File: src/rtl/led_seq_pkg.sv
// rtl/led_seq_pkg.sv - shared types and constants for the LED pattern sequencer
package led_seq_pkg;

    localparam int STEP_W = 8;

    typedef enum logic [1:0] {
        MODE_OFF   = 2'd0,
        MODE_BLINK = 2'd1,
        MODE_CHASE = 2'd2,
        MODE_COUNT = 2'd3
    } mode_e;

    typedef enum logic [1:0] {
        ST_IDLE = 2'd0,
        ST_RUN  = 2'd1,
        ST_DONE = 2'd2
    } state_e;

endpackage

File: src/rtl/tick_prescaler.sv
// rtl/tick_prescaler.sv - wrapping 0..DIV-1 counter that flags the last count as a tick
module tick_prescaler #(
    parameter int DIV = 4
) (
    input  logic clk,
    input  logic rst_n,
    input  logic clr,
    input  logic en,
    output logic tick
);

    localparam int CNT_W = (DIV > 1) ? $clog2(DIV) : 1;
    localparam logic [CNT_W-1:0] LAST = CNT_W'(DIV - 1);

    logic [CNT_W-1:0] cnt_q, cnt_d;

    always_comb begin
        cnt_d = cnt_q;
        if (clr) begin
            cnt_d = '0;
        end else if (en) begin
            cnt_d = (cnt_q == LAST) ? '0 : cnt_q + 1'b1;
        end
    end

    always_ff @(posedge clk or negedge rst_n) begin
        if (!rst_n) begin
            cnt_q <= '0;
        end else begin
            cnt_q <= cnt_d;
        end
    end

    // A clear in the same cycle restarts the period, so it suppresses the tick.
    assign tick = en && !clr && (cnt_q == LAST);

endmodule

File: src/rtl/led_sequencer.sv
// rtl/led_sequencer.sv - command-driven LED pattern scheduler; optional LED_SEQ_PWM_EN adds brightness PWM
module led_sequencer
    import led_seq_pkg::*;
#(
    parameter int NUM_LEDS = 4,
    parameter int TICK_DIV = 25_000_000
) (
    input  logic                clk,
    input  logic                rst_n,
    input  logic                cmd_valid,
    output logic                cmd_ready,
    input  logic [1:0]          cmd_mode,
    input  logic [STEP_W-1:0]   cmd_steps,
    output logic [NUM_LEDS-1:0] led,
    output logic                busy,
    output logic                done
`ifdef LED_SEQ_PWM_EN
    ,
    input  logic [7:0]          brightness
`endif
);

    state_e                state_q, state_d;
    mode_e                 mode_q, mode_d;
    logic [STEP_W-1:0]     steps_q, steps_d;
    logic [STEP_W-1:0]     step_cnt_q, step_cnt_d;
    logic [NUM_LEDS-1:0]   pattern_q, pattern_d;
    logic                  busy_q, busy_d;
    logic                  done_q, done_d;
    logic                  accept;
    logic                  tick;

    function automatic logic [NUM_LEDS-1:0] next_pattern(mode_e m, logic [NUM_LEDS-1:0] p);
        case (m)
            MODE_BLINK: return ~p;
            MODE_CHASE: return {p[NUM_LEDS-2:0], p[NUM_LEDS-1]};
            MODE_COUNT: return p + 1'b1;
            default:    return '0;
        endcase
    endfunction

    function automatic logic [NUM_LEDS-1:0] init_pattern(mode_e m);
        case (m)
            MODE_BLINK: return '1;
            MODE_CHASE: return NUM_LEDS'(1);
            default:    return '0;
        endcase
    endfunction

    // Only an infinite run may be preempted; a finite run must finish first.
    assign cmd_ready = (state_q == ST_IDLE) || ((state_q == ST_RUN) && (steps_q == '0));
    assign accept    = cmd_valid && cmd_ready;

    tick_prescaler #(
        .DIV (TICK_DIV)
    ) u_prescaler (
        .clk   (clk),
        .rst_n (rst_n),
        .clr   (accept),
        .en    (state_q == ST_RUN),
        .tick  (tick)
    );

    always_comb begin
        state_d    = state_q;
        mode_d     = mode_q;
        steps_d    = steps_q;
        step_cnt_d = step_cnt_q;
        pattern_d  = pattern_q;

        case (state_q)
            ST_IDLE: ;
            ST_RUN: begin
                if (tick) begin
                    pattern_d = next_pattern(mode_q, pattern_q);
                    if (steps_q != '0) begin
                        step_cnt_d = step_cnt_q + 1'b1;
                        if (step_cnt_d == steps_q) begin
                            state_d = ST_DONE;
                        end
                    end
                end
            end
            ST_DONE: state_d = ST_IDLE;
            default: state_d = ST_IDLE;
        endcase

        if (accept) begin
            mode_d     = mode_e'(cmd_mode);
            steps_d    = cmd_steps;
            step_cnt_d = '0;
            pattern_d  = init_pattern(mode_e'(cmd_mode));
            state_d    = ST_RUN;
        end

        busy_d = (state_d != ST_IDLE);
        done_d = (state_d == ST_DONE);
    end

    always_ff @(posedge clk or negedge rst_n) begin
        if (!rst_n) begin
            state_q    <= ST_IDLE;
            mode_q     <= MODE_OFF;
            steps_q    <= '0;
            step_cnt_q <= '0;
            pattern_q  <= '0;
            busy_q     <= 1'b0;
            done_q     <= 1'b0;
        end else begin
            state_q    <= state_d;
            mode_q     <= mode_d;
            steps_q    <= steps_d;
            step_cnt_q <= step_cnt_d;
            pattern_q  <= pattern_d;
            busy_q     <= busy_d;
            done_q     <= done_d;
        end
    end

    assign busy = busy_q;
    assign done = done_q;

`ifdef LED_SEQ_PWM_EN
    logic [7:0]          pwm_q, pwm_d;
    logic [7:0]          bright_q, bright_d;
    logic [NUM_LEDS-1:0] led_q, led_d;

    // The gate is computed from next-state values so led stays a plain register.
    always_comb begin
        pwm_d    = pwm_q + 8'd1;
        bright_d = accept ? brightness : bright_q;
        led_d    = (pwm_d < bright_d) ? pattern_d : '0;
    end

    always_ff @(posedge clk or negedge rst_n) begin
        if (!rst_n) begin
            pwm_q    <= '0;
            bright_q <= '0;
            led_q    <= '0;
        end else begin
            pwm_q    <= pwm_d;
            bright_q <= bright_d;
            led_q    <= led_d;
        end
    end

    assign led = led_q;
`else
    assign led = pattern_q;
`endif

endmodule

File: config.mk
export PLATFORM = asap7
export DESIGN_NAME = led_sequencer
export DESIGN_NICKNAME = d
export VERILOG_FILES = /design/src/rtl/led_seq_pkg.sv /design/src/rtl/tick_prescaler.sv /design/src/rtl/led_sequencer.sv
export SDC_FILE = /design/constraint.sdc
export NUM_CORES = 1
export LEC_CHECK = 0
export BUFFER_PORTS_ARGS = -buffer_cell BUFx2_ASAP7_75t_R
export CAP_MARGIN = 20
export CORE_AREA = 1.5 1.5 11 11.2
export CORNER = WC
export CTS_BUF_LIST = BUFx16f_ASAP7_75t_R
export CTS_CLUSTER_SIZE = 40
export DETAILED_ROUTE_END_ITERATION = 8
export DIE_AREA = 0 0 12.5 12.7
export PLACE_DENSITY = 0.74
export SETUP_SLACK_MARGIN = 20.0
export SYNTH_ARGS = -nofsm -noshare
export SYNTH_HDL_FRONTEND = slang
export SYNTH_SLANG_ARGS = --single-unit
export TNS_END_PERCENT = 50
File: constraint.sdc
# times in ps, capacitances in fF
create_clock -name clk -period 495 [get_ports clk]
set_input_delay 99 -clock clk [delete_from_list [all_inputs] [get_ports clk]]
set_output_delay 99 -clock clk [all_outputs]
set_load 2 [all_outputs]
==> qor.log, run 1 <==
[floorplan] number of top-level pins 20
[timing] slew at the pin with the worst max-slew slack 160 ps
[grt] global route total overflow 0
[synthesis] unique cell type count in the Yosys netlist 37
[clocking] H-tree Lvls 2
[routing] number of routed nets with antenna violations 0
[clocking] clk sinks 50
[timing] final setup TNS 0 ps
[synthesis] area fraction of the dominant cell type after synthesis 39.5%
[run] Max-Cap Viols 0
[timing] Fmax 2160 MHz
[grt] wire length of the first global-routing pass 1440 um
[grt] global routing usage summed across all routing layers 6.77%
[synthesis] cell types occupying the most area after synthesis DFFASRHQNx1 (40%), XNOR2x2 (5.3%), NAND2x1 (4.7%), AND2x2 (4.2%), OAI21x1 (3.6%)
[synthesis] Post-Synthesis Mean Instance Area 0.140 sq um
[timing] Min Clock Period, post-route 464 ps
[min_path] worst hold path type in -> async
[clocking] CTS Root Buffer Type BUFx16f
[placed_design] area after detailed placement 54.1 sq um
[placed_design] Detailed Place HPWL 653 um
[final_layout] leading cell types in the layout, fill and taps excluded DFFASRHQNx1 (50), TIEHIx1 (50), BUFx2 (47), INVx1 (32), NAND2x1 (25)
[synthesis] number of standard cells after synthesis 343
[power_and_ir_drop] clock network fraction of total power 33.7%
[routing] routed via count divided by cell count 6.74
[floorplan] die outline area 159 sq um
[grt] GRT Max-Usage Layer M2
[grt] M4 Resource Use GR 1.63%
[critical_path] data arrival time of the critical path 488 ps
[critical_path] cell count along the critical path 5
[timing] relative max-transition margin 50.0%
[placed_design] placer congestion estimate 0.565
[power_and_ir_drop] reported net switching power 0.0000848 W
[critical_path] crit end category flip-flop
[grt] M3 layer usage reported by global route 13.4%
[clocking] CTS tree done
[critical_path] data required time at the worst endpoint 519 ps
[final_layout] Post-Layout Inst Area 56.2 sq um
[critical_path] nature of the critical path startpoint flip-flop
[grt] maximum number of pins on one net before global-route repair 35
[synthesis] dominant cell type by area after synthesis DFFASRHQNx1
[final_layout] total inserted antenna cells 0
[routing] final routed DRC violation total 0
[timing] unrepaired setup endpoints after global routing no
[power_and_ir_drop] Peak supply drop 2.17 mV
[synthesis] Warnings, synthesis 1
[clocking] worst-skew pair later-pin latency 57 ps
[clocking] clock-pin slew on the worst setup and hold paths 18 ps
[synthesis] sequential fraction of the synthesis area 39.5%
[routing] average wire per cell in the routed design 1.74 um
[timing] Finish-stage setup viols 0
[floorplan] standard-cell rows 35
[power_and_ir_drop] Lkg Pwr 582 nW
[routing] wire length on M4 80 um
[final_layout] number of filler instances in the final layout 456
[critical_path] Reg2Reg Depth 5
[grt] Global Route M2 Usage 16.7%
[final_layout] fraction of final layout cells sized beyond drive strength 1 32.7%
[synthesis] most common flop cell mapped by yosys DFFASRHQNx1
[clocking] CTS Hold Bufs 0
[critical_path] critical-path cell list OR4x2, OR3x2, OR4x1, OR5x1, AOI21x1
[critical_path] stage delay of the slowest cell on the critical path 96 ps
[critical_path] worst-path fanout max 8
[routing] amount of wire on M3 after detailed routing 433 um
[floorplan] floorplan core area 89.3 sq um
[power_and_ir_drop] part of the power in combinational logic 29.9%
[timing] final critical-path share of the clock period 93.7%
[routing] overall via count from detail_route 3377
[placed_design] total of buffers placed on input and output ports 19
[power_and_ir_drop] net switching fraction of the power 31.3%
[timing] final clock skew 4.03 ps
[timing] worst hold slack across all endpoints 54.8 ps
[power_and_ir_drop] portion of total power attributed to sequential cells 36.4%
[routing] Pre-Repair DR Iteration Count 3
[final_layout] number of nets in the finished design 443
[final_layout] relative area change from synthesis to final layout 17.1%
[timing] final hold violation count 0
[routing] total wirelength of the detailed-routed design 874 um
[critical_path] top cell family by delay on the critical path simple AND/OR/NAND/NOR gates
[power_and_ir_drop] pwr/cell area 4830 mW/mm^2
[critical_path] slowest cell on the critical path DFFASRHQNx1
[clocking] number of clock buffers inserted by TritonCTS 5
[synthesis] cell area after synthesis 48.0 sq um
[floorplan] effective utilization at floorplan 53.7%
[routing] Starting DRT DRC Count 133
[outcome] run status complete, no violations
[floorplan] die height 12.7 um
[critical_path] Crit path buffers/inverters 0
[routing] detailed-routing wirelength on M2 342 um
[synthesis] register bit count reported by yosys 50
[synthesis] async set-reset flop share out of synthesis 100%
[floorplan] horizontal die dimension 12.5 um
[critical_path] worst setup path class reg -> reg
[power_and_ir_drop] cell-internal power 0.000186 W
[timing] max-slew violations 0
[grt] via count of the first global-routing pass 3104
[clocking] CTS Buffer Depth 2
==> state kept, by name (all words and copies together), names as in the netlist <==
signal,cells
u_prescaler.cnt_q,25
step_cnt_q,8
steps_q,8
led,4
mode_q,2
busy,1
done,1
state_q,1
==> final timing paths <==
check                                     start                    end  slack (ps)
min reg2reg                              led[3]                 led[3]          83
max reg2reg                u_prescaler.cnt_q[5]  u_prescaler.cnt_q[21]          31
max in group asynchronous                 rst_n  u_prescaler.cnt_q[15]         295
min in group clk                   cmd_steps[3]             steps_q[3]          77
max                        u_prescaler.cnt_q[5]  u_prescaler.cnt_q[21]          31
min                                       rst_n                 led[2]          55
==> power groups by stage <==
stage          clock network [W]  registers (W)  logic [W]
5_1_grt                0.0000940      0.0000998  0.0000854
3_3_place_gp                   0      0.0000997  0.0000797
4_1_cts                0.0000914      0.0000987  0.0000811
3_5_place_dp                   0      0.0000999  0.0000807
2_1_floorplan                  0       0.000101  0.0000688
6_report               0.0000915      0.0000987  0.0000810
==> cell type report <==
| cell class | count | area (sq um) | area share [%] |
|---|---|---|---|
| tie | 50 | 2.19 | 3.89 |
| inverter | 31 | 1.36 | 2.41 |
| tap | 70 | 2.04 | 3.63 |
| sequential | 50 | 19.0 | 33.7 |
| multi-input combinational | 242 | 26.1 | 46.5 |
| timing repair buffer | 50 | 3.75 | 6.67 |
| clock buffer | 5 | 1.60 | 2.85 |
| clock inverter | 3 | 0.160 | 0.285 |
==> Yosys cell counts, drive strengths merged, types with 15 or more instances <==
cell / n
AND3: 20
BUF: 19
AND2: 23
INV: 31
OAI21: 15
DFFASRHQN: 50
OR4: 16
NAND2: 27
XNOR2: 16
AO21: 18
==> per-stage QoR <==
stage / util (%) / std cells / worst slack [ps] / power (W)
3_5_place_dp: 60.6 / 490 / 24.5 / 0.000181
2_1_floorplan: - / 392 / 12.8 / 0.000170
6_report: 62.9 / 501 / 31.0 / 0.000271
4_1_cts: 62.6 / 498 / 22.7 / 0.000271
5_1_grt: 62.9 / 501 / 20.9 / 0.000279
3_3_place_gp: 60.6 / 490 / 27.6 / 0.000179
==> cells by family (layout without fill, tap and decap cells) <==
family,count (synthesis),count (layout),synth area share (%)
and+or+nand+nor,156,156,31.3
DFF,50,50,39.5
buffers and inverters,50,89,6.08
AOI/OAI and AO/OA,63,63,15.4
xor gates and xnor gates,23,23,7.69
other,1,50,0.0912
==> metal layers <==
metal / vias up / part of all wire, %
M7: - / 0
M6: 0 / 0
M5: 0 / 1.9
M4: 17 / 9.2
M3: 169 / 50
M2: 1866 / 39
M1: 1325 / -
==> repair_timing <==
action	CTS	global route
setup buffers	0	3
endpoints found under the setup margin	0	3
resized for setup	0	1
(Power assumes the default switching activity.)
==> run 2: changes to the inputs <==
==> constraint.sdc (replaced) <==
# times in ps, capacitances in fF
create_clock -name clk -period 380 [get_ports clk]
set_input_delay 76 -clock clk [delete_from_list [all_inputs] [get_ports clk]]
set_output_delay 76 -clock clk [all_outputs]
set_load 2 [all_outputs]
==> qor.log, run 2 (synthesized netlist as in run 1, its figures left out) <==
[outcome] run status complete, but fails checks
[outcome] violated checks setup timing
[routing] routed via count divided by cell count 6.66
[floorplan] floorplan core area 89.3 sq um
[final_layout] total inserted antenna cells 0
[routing] number of routed nets with antenna violations 0
[clocking] CTS Hold Bufs 0
[timing] final clock skew 3.87 ps
[critical_path] startpoint of the lowest-slack register-to-register path u_prescaler.cnt_q[1]
[clocking] clock-pin slew on the worst setup and hold paths 16 ps
[power_and_ir_drop] Peak supply drop 2.36 mV
[floorplan] number of top-level pins 20
[timing] final hold violation count 0
[timing] relative max-transition margin 57.9%
[floorplan] horizontal die dimension 12.5 um
[floorplan] die outline area 159 sq um
[timing] Fmax 2240 MHz
[final_layout] fraction of final layout cells sized beyond drive strength 1 46.2%
[routing] total wirelength of the detailed-routed design 1000 um
[critical_path] data arrival time of the critical path 469 ps
[placed_design] area after detailed placement 59.2 sq um
[timing] Finish-stage setup viols 34
[timing] max-slew violations 0
[power_and_ir_drop] Lkg Pwr 787 nW
[power_and_ir_drop] total power 0.000379 W
[grt] wire length of the first global-routing pass 1620 um
[min_path] worst hold path type in -> async
[floorplan] effective utilization at floorplan 53.7%
[grt] maximum number of pins on one net before global-route repair 33
[critical_path] worst-path fanout max 7
[floorplan] die height 12.7 um
[grt] via count of the first global-routing pass 3572
[critical_path] critical-path cell list OR4x2, OR3x2, OR5x1, OR4x1, AOI22x1
[run] Max-Cap Viols 0
[clocking] H-tree Lvls 2
[timing] Min Clock Period, post-route 446 ps
[critical_path] slowest cell on the critical path DFFASRHQNx1
[final_layout] most common library cell in the layout ignoring fill and taps BUFx2
[routing] final routed DRC violation total 0
[routing] overall via count from detail_route 3807
[clocking] worst-skew pair later-pin latency 57 ps
[critical_path] stage delay of the slowest cell on the critical path 93 ps
[timing] setup ws final -66.3 ps
[critical_path] nature of the critical path startpoint flip-flop
[grt] global route total overflow 0
[timing] unrepaired setup endpoints after global routing yes
[placed_design] total of buffers placed on input and output ports 19
[clocking] CTS Root Buffer Type BUFx16f
[routing] Starting DRT DRC Count 95
[timing] slew at the pin with the worst max-slew slack 135 ps
[final_layout] Largest regs u_prescaler.cnt_q (25), step_cnt_q (8), steps_q (8)
[routing] average wire per cell in the routed design 1.75 um
[critical_path] Worst Setup SP u_prescaler.cnt_q[1]
[final_layout] leading cell types in the layout, fill and taps excluded BUFx2 (85), DFFASRHQNx1 (50), TIEHIx1 (50), INVx1 (27), NAND2x1 (22)
[placed_design] Setup Slack @ Placement -69.8 ps
[timing] final critical-path share of the clock period 117%
[critical_path] data required time at the worst endpoint 403 ps
[placed_design] Detailed Place HPWL 737 um
[floorplan] standard-cell rows 35
[clocking] clk sinks 50
[placed_design] placer congestion estimate 0.597
[clocking] number of clock buffers inserted by TritonCTS 5
[final_layout] Most flops, register u_prescaler.cnt_q
[clocking] CTS tree done
[final_layout] number of nets in the finished design 515
[clocking] CTS Buffer Depth 2
[final_layout] Post-Layout Inst Area 64.7 sq um
[grt] global routing usage summed across all routing layers 7.76%
[final_layout] number of flip-flops in the largest register 25
[routing] Pre-Repair DR Iteration Count 4
[power_and_ir_drop] pwr/cell area 5860 mW/mm^2
[final_layout] relative area change from synthesis to final layout 34.9%
[critical_path] worst setup path class reg -> reg
[critical_path] crit end category flip-flop
## run 2: cell types whose count changed in the layout (fill, tap and decap cells not counted), moves of 4 or more
cell,change
AND5x1,-5
AND5x2,+5
BUFx2,+38
BUFx3,+19
BUFx6f,+14
INVx1,-5
INVx2,+4
## run 2: metal layers
metal / vias up / part of all wire, % / routed length (um) / global-route usage, %
M7: - / 0 / 0 / 0
M6: 0 / 0 / 0 / 0
M5: 0 / 2.4 / 24 / 1.61
M4: 33 / 9.9 / 99 / 1.81
M3: 238 / 53 / 528 / 16.9
M2: 2069 / 35 / 350 / 17.2
M1: 1467 / - / - / -
## run 2: per-stage QoR
step / hold WS [ps] / instances / utilization (%) / setup TNS [ps]
after floorplan: 47.8 / 392 / - / -1943
after global placement: 82.9 / 554 / 66.3 / -1495
after detailed placement: 86.3 / 554 / 66.3 / -1604
after CTS: 40.0 / 569 / 71.2 / -1322
after global routing: 41.3 / 572 / 72.5 / -1719
final: 38.9 / 572 / 72.5 / -1528
## run 2: timing repair
action | CTS | global route
setup buffers | 8 | 4
endpoints found under the setup margin | 51 | 51
resized for setup | 39 | 26
pin swaps | 26 | 30
hold endpoints to repair | 0 | 0
## run 2: final cells by class
class,instances,area [sq um]
repair buffers,122,10.5
tie cells,50,2.19
inverters,31,1.41
clock buffers,5,1.60
fillers,454,24.6
well taps,70,2.04
clock inverters,2,0.117
multi-input cells,242,27.9
flip-flops and latches,50,19.0
## run 2: worst max-delay path: cells and delay by family, from the launching register on
family	cells	cell delay, ps
simple gates	4	295
flops	1	93
compound gates	1	23
## run 2: final timing paths
check                                        end  slack [ps]  cells past startpoint
setup / recovery           u_prescaler.cnt_q[18]         -66                      5
setup reg to reg           u_prescaler.cnt_q[18]         -66                      5
hold reg to reg                           led[3]          86                      1
min in group clk                      steps_q[5]          55                      2
max in group asynchronous   u_prescaler.cnt_q[1]         228                      2
hold / removal                            led[2]          39                      1
## run 2: power by group
part           total, W  internal [W]  switching [W]
clock network  0.000116     0.0000720      0.0000442
logic          0.000139     0.0000732      0.0000648
registers      0.000124      0.000115     0.00000929
total          0.000379      0.000260       0.000118
==> run 3: changes to the inputs <==
--- a/config.mk
+++ b/config.mk
@@ -7,15 +7,17 @@
 export LEC_CHECK = 0
 export BUFFER_PORTS_ARGS = -buffer_cell BUFx2_ASAP7_75t_R
 export CAP_MARGIN = 20
-export CORE_AREA = 1.5 1.5 11 11.2
+export CORE_AREA = 1.5 1.5 10.8 11
 export CORNER = WC
 export CTS_BUF_LIST = BUFx16f_ASAP7_75t_R
 export CTS_CLUSTER_SIZE = 40
 export DETAILED_ROUTE_END_ITERATION = 8
-export DIE_AREA = 0 0 12.5 12.7
-export PLACE_DENSITY = 0.74
+export DIE_AREA = 0 0 12.3 12.5
+export PLACE_DENSITY = 0.75
 export SETUP_SLACK_MARGIN = 20.0
 export SYNTH_ARGS = -nofsm -noshare
 export SYNTH_HDL_FRONTEND = slang
+export SYNTH_HIERARCHICAL = 1
+export SYNTH_MINIMUM_KEEP_SIZE = 0
 export SYNTH_SLANG_ARGS = --single-unit
 export TNS_END_PERCENT = 50
==> qor.log, run 3 <==
[grt] global route total overflow 0
[final_layout] Core Util, Final 71.4%
[critical_path] worst-path fanout max 6
[clocking] CTS Root Buffer Type BUFx16f
[synthesis] async set-reset flop share out of synthesis 100%
[routing] number of routed nets with antenna violations 0
[timing] unrepaired setup endpoints after global routing yes
[clocking] CTS Buffer Depth 2
[clocking] worst-skew pair later-pin latency 57 ps
[floorplan] horizontal die dimension 12.3 um
[routing] routed via count divided by cell count 6.46
[final_layout] leading cell types in the layout, fill and taps excluded BUFx2 (97), DFFASRHQNx1 (50), TIEHIx1 (50), OR3x1 (26), AND3x1 (21)
[synthesis] Post-Synthesis Mean Instance Area 0.144 sq um
[routing] wire length on M4 64 um
[placed_design] placer congestion estimate 0.570
[timing] final clock skew 4.13 ps
[critical_path] worst setup path class reg -> reg
[clocking] CTS tree done
[critical_path] data arrival time of the critical path 622 ps
[power_and_ir_drop] Peak supply drop 2.40 mV
[floorplan] die outline area 154 sq um
[routing] final routed DRC violation total 0
[floorplan] die height 12.5 um
[run] Max-Cap Viols 0
[floorplan] number of top-level pins 20
[clocking] number of clock buffers inserted by TritonCTS 5
[routing] average wire per cell in the routed design 1.65 um
[final_layout] Most flops, register u_prescaler/cnt_q
[critical_path] crit end category flip-flop
[power_and_ir_drop] pwr/cell area 5930 mW/mm^2
[timing] relative max-transition margin 54.9%
[synthesis] cell area after synthesis 46.2 sq um
[synthesis] register bit count reported by yosys 50
[grt] global routing usage summed across all routing layers 7.37%
[grt] via count of the first global-routing pass 3409
[synthesis] Post-synth top cells DFFASRHQNx1 (50), OR3x1 (26), INVx1 (24)
[final_layout] total inserted antenna cells 0
[synthesis] sequential fraction of the synthesis area 41.1%
[timing] setup ws final -216 ps
[synthesis] area fraction of the dominant cell type after synthesis 41.1%
[critical_path] nature of the critical path startpoint flip-flop
[final_layout] number of nets in the finished design 496
[timing] Min Clock Period, post-route 596 ps
[floorplan] standard-cell rows 34
[min_path] worst hold path type in -> reg
[final_layout] most common library cell in the layout ignoring fill and taps BUFx2
[routing] detailed-routing wirelength on M2 315 um
[clocking] CTS Hold Bufs 0
[synthesis] dominant cell type by area after synthesis DFFASRHQNx1
[routing] Pre-Repair DR Iteration Count 4
[grt] wire length of the first global-routing pass 1500 um
[timing] Fmax 1680 MHz
[power_and_ir_drop] total power 0.000361 W
[final_layout] fraction of final layout cells sized beyond drive strength 1 45.2%
[final_layout] Largest regs u_prescaler/cnt_q (25), step_cnt_q (8), steps_q (8)
[final_layout] number of flip-flops in the largest register 25
[synthesis] most common flop cell mapped by yosys DFFASRHQNx1
[synthesis] unique cell type count in the Yosys netlist 37
[synthesis] number of standard cells after synthesis 320
[outcome] violated checks setup timing
[placed_design] total of buffers placed on input and output ports 19
[routing] Starting DRT DRC Count 99
[timing] final hold violation count 0
[routing] total wirelength of the detailed-routed design 912 um
[outcome] run status complete, but fails checks
[synthesis] Warnings, synthesis 33
[power_and_ir_drop] Lkg Pwr 725 nW
[timing] slew at the pin with the worst max-slew slack 144 ps
[timing] final critical-path share of the clock period 157%
[synthesis] most numerous cell in the Yosys netlist DFFASRHQNx1
[critical_path] data required time at the worst endpoint 406 ps
[clocking] clock-pin slew on the worst setup and hold paths 18 ps
[routing] amount of wire on M3 after detailed routing 515 um
[timing] Finish-stage setup viols 44
[floorplan] effective utilization at floorplan 54.1%
[grt] maximum number of pins on one net before global-route repair 51
[floorplan] floorplan core area 85.3 sq um
[placed_design] Detailed Place HPWL 673 um
[clocking] H-tree Lvls 2
[synthesis] cell types occupying the most area after synthesis DFFASRHQNx1 (41%), XOR2x2 (5.9%), OR3x1 (4.9%), AND3x1 (4.2%), AND2x2 (4.0%)
[final_layout] relative area change from synthesis to final layout 31.8%
[clocking] clk sinks 50
[timing] max-slew violations 0
[routing] overall via count from detail_route 3568
run 3: metal layers:
layer	global-route usage, %	up-vias	part of all wire, %
M7	0	-	0
M3	17.5	158	56
M4	1.82	16	7.0
M2	14.4	1995	35
M6	0	0	0
M1	-	1399	-
M5	1.58	0	1.9
run 3: power by group:
part | internal [W] | switching, W
clock network | 0.0000740 | 0.0000476
registers | 0.000113 | 0.0000103
logic | 0.0000637 | 0.0000519
run 3: final cells by class:
class,count,area (sq um)
multi-input cells,231,25.1
fillers,458,24.4
flip-flops and latches,50,19.0
repair buffers,120,9.55
tie cells,50,2.19
well taps,68,1.98
clock buffers,5,1.60
inverters,25,1.22
clock inverters,3,0.248
run 3: final timing paths:
kind,cells past startpoint,slack (ps),endpoint,start
min in group asynchronous,2,66,u_prescaler/cnt_q[20],rst_n
worst max-delay path,10,-216,step_cnt_q[2],u_prescaler/cnt_q[16]
worst max register to register,10,-216,step_cnt_q[2],u_prescaler/cnt_q[16]
worst min register to register,2,116,led[3],led[3]
max in group asynchronous,2,275,led[2],rst_n
worst min-delay path,2,54,steps_q[4],cmd_steps[4]
run 3: cell families (layout without fill, tap and decap cells):
kind of cell    count (synthesis)  count (layout)  share of synthesized area [%]
xor+xnor                       29              29                           10.1
other cells                     2              50                          0.190
flops                          50              50                           41.1
simple gates                  147             147                           30.5
buf+inv                        37             153                           4.90
compound gates                 55              55                           13.3
run 3: worst max-delay path, cell delays in order (launching register included):
cell and delay (ps):
DFFASRHQNx1 92, INVx1 25, AND5x1 62, AND5x1 61, AND4x1 52, AND3x4 44, INVx2 10, OR3x1 62
OR4x1 79, XNOR2x2 49, AND2x2 28
run 3: repair_timing:
item,CTS,global route
gates cloned,0,0
pin swaps,22,29
endpoints found under the setup margin,50,51
resized for setup,19,16
setup buffers,8,8
run 3: stage by stage:
step                instances  setup TNS [ps]  setup slack [ps]  hold WS (ps)  area [sq um]
finish                    552           -4434              -216          54.0          60.9
floorplan                 368           -4559              -247          47.8          48.5
CTS                       544           -4661              -215          53.8          60.0
global route              552           -4965              -231          53.2          60.9
global placement          528           -4779              -212           116          57.0
detailed placement        528           -4876              -218           115          57.0
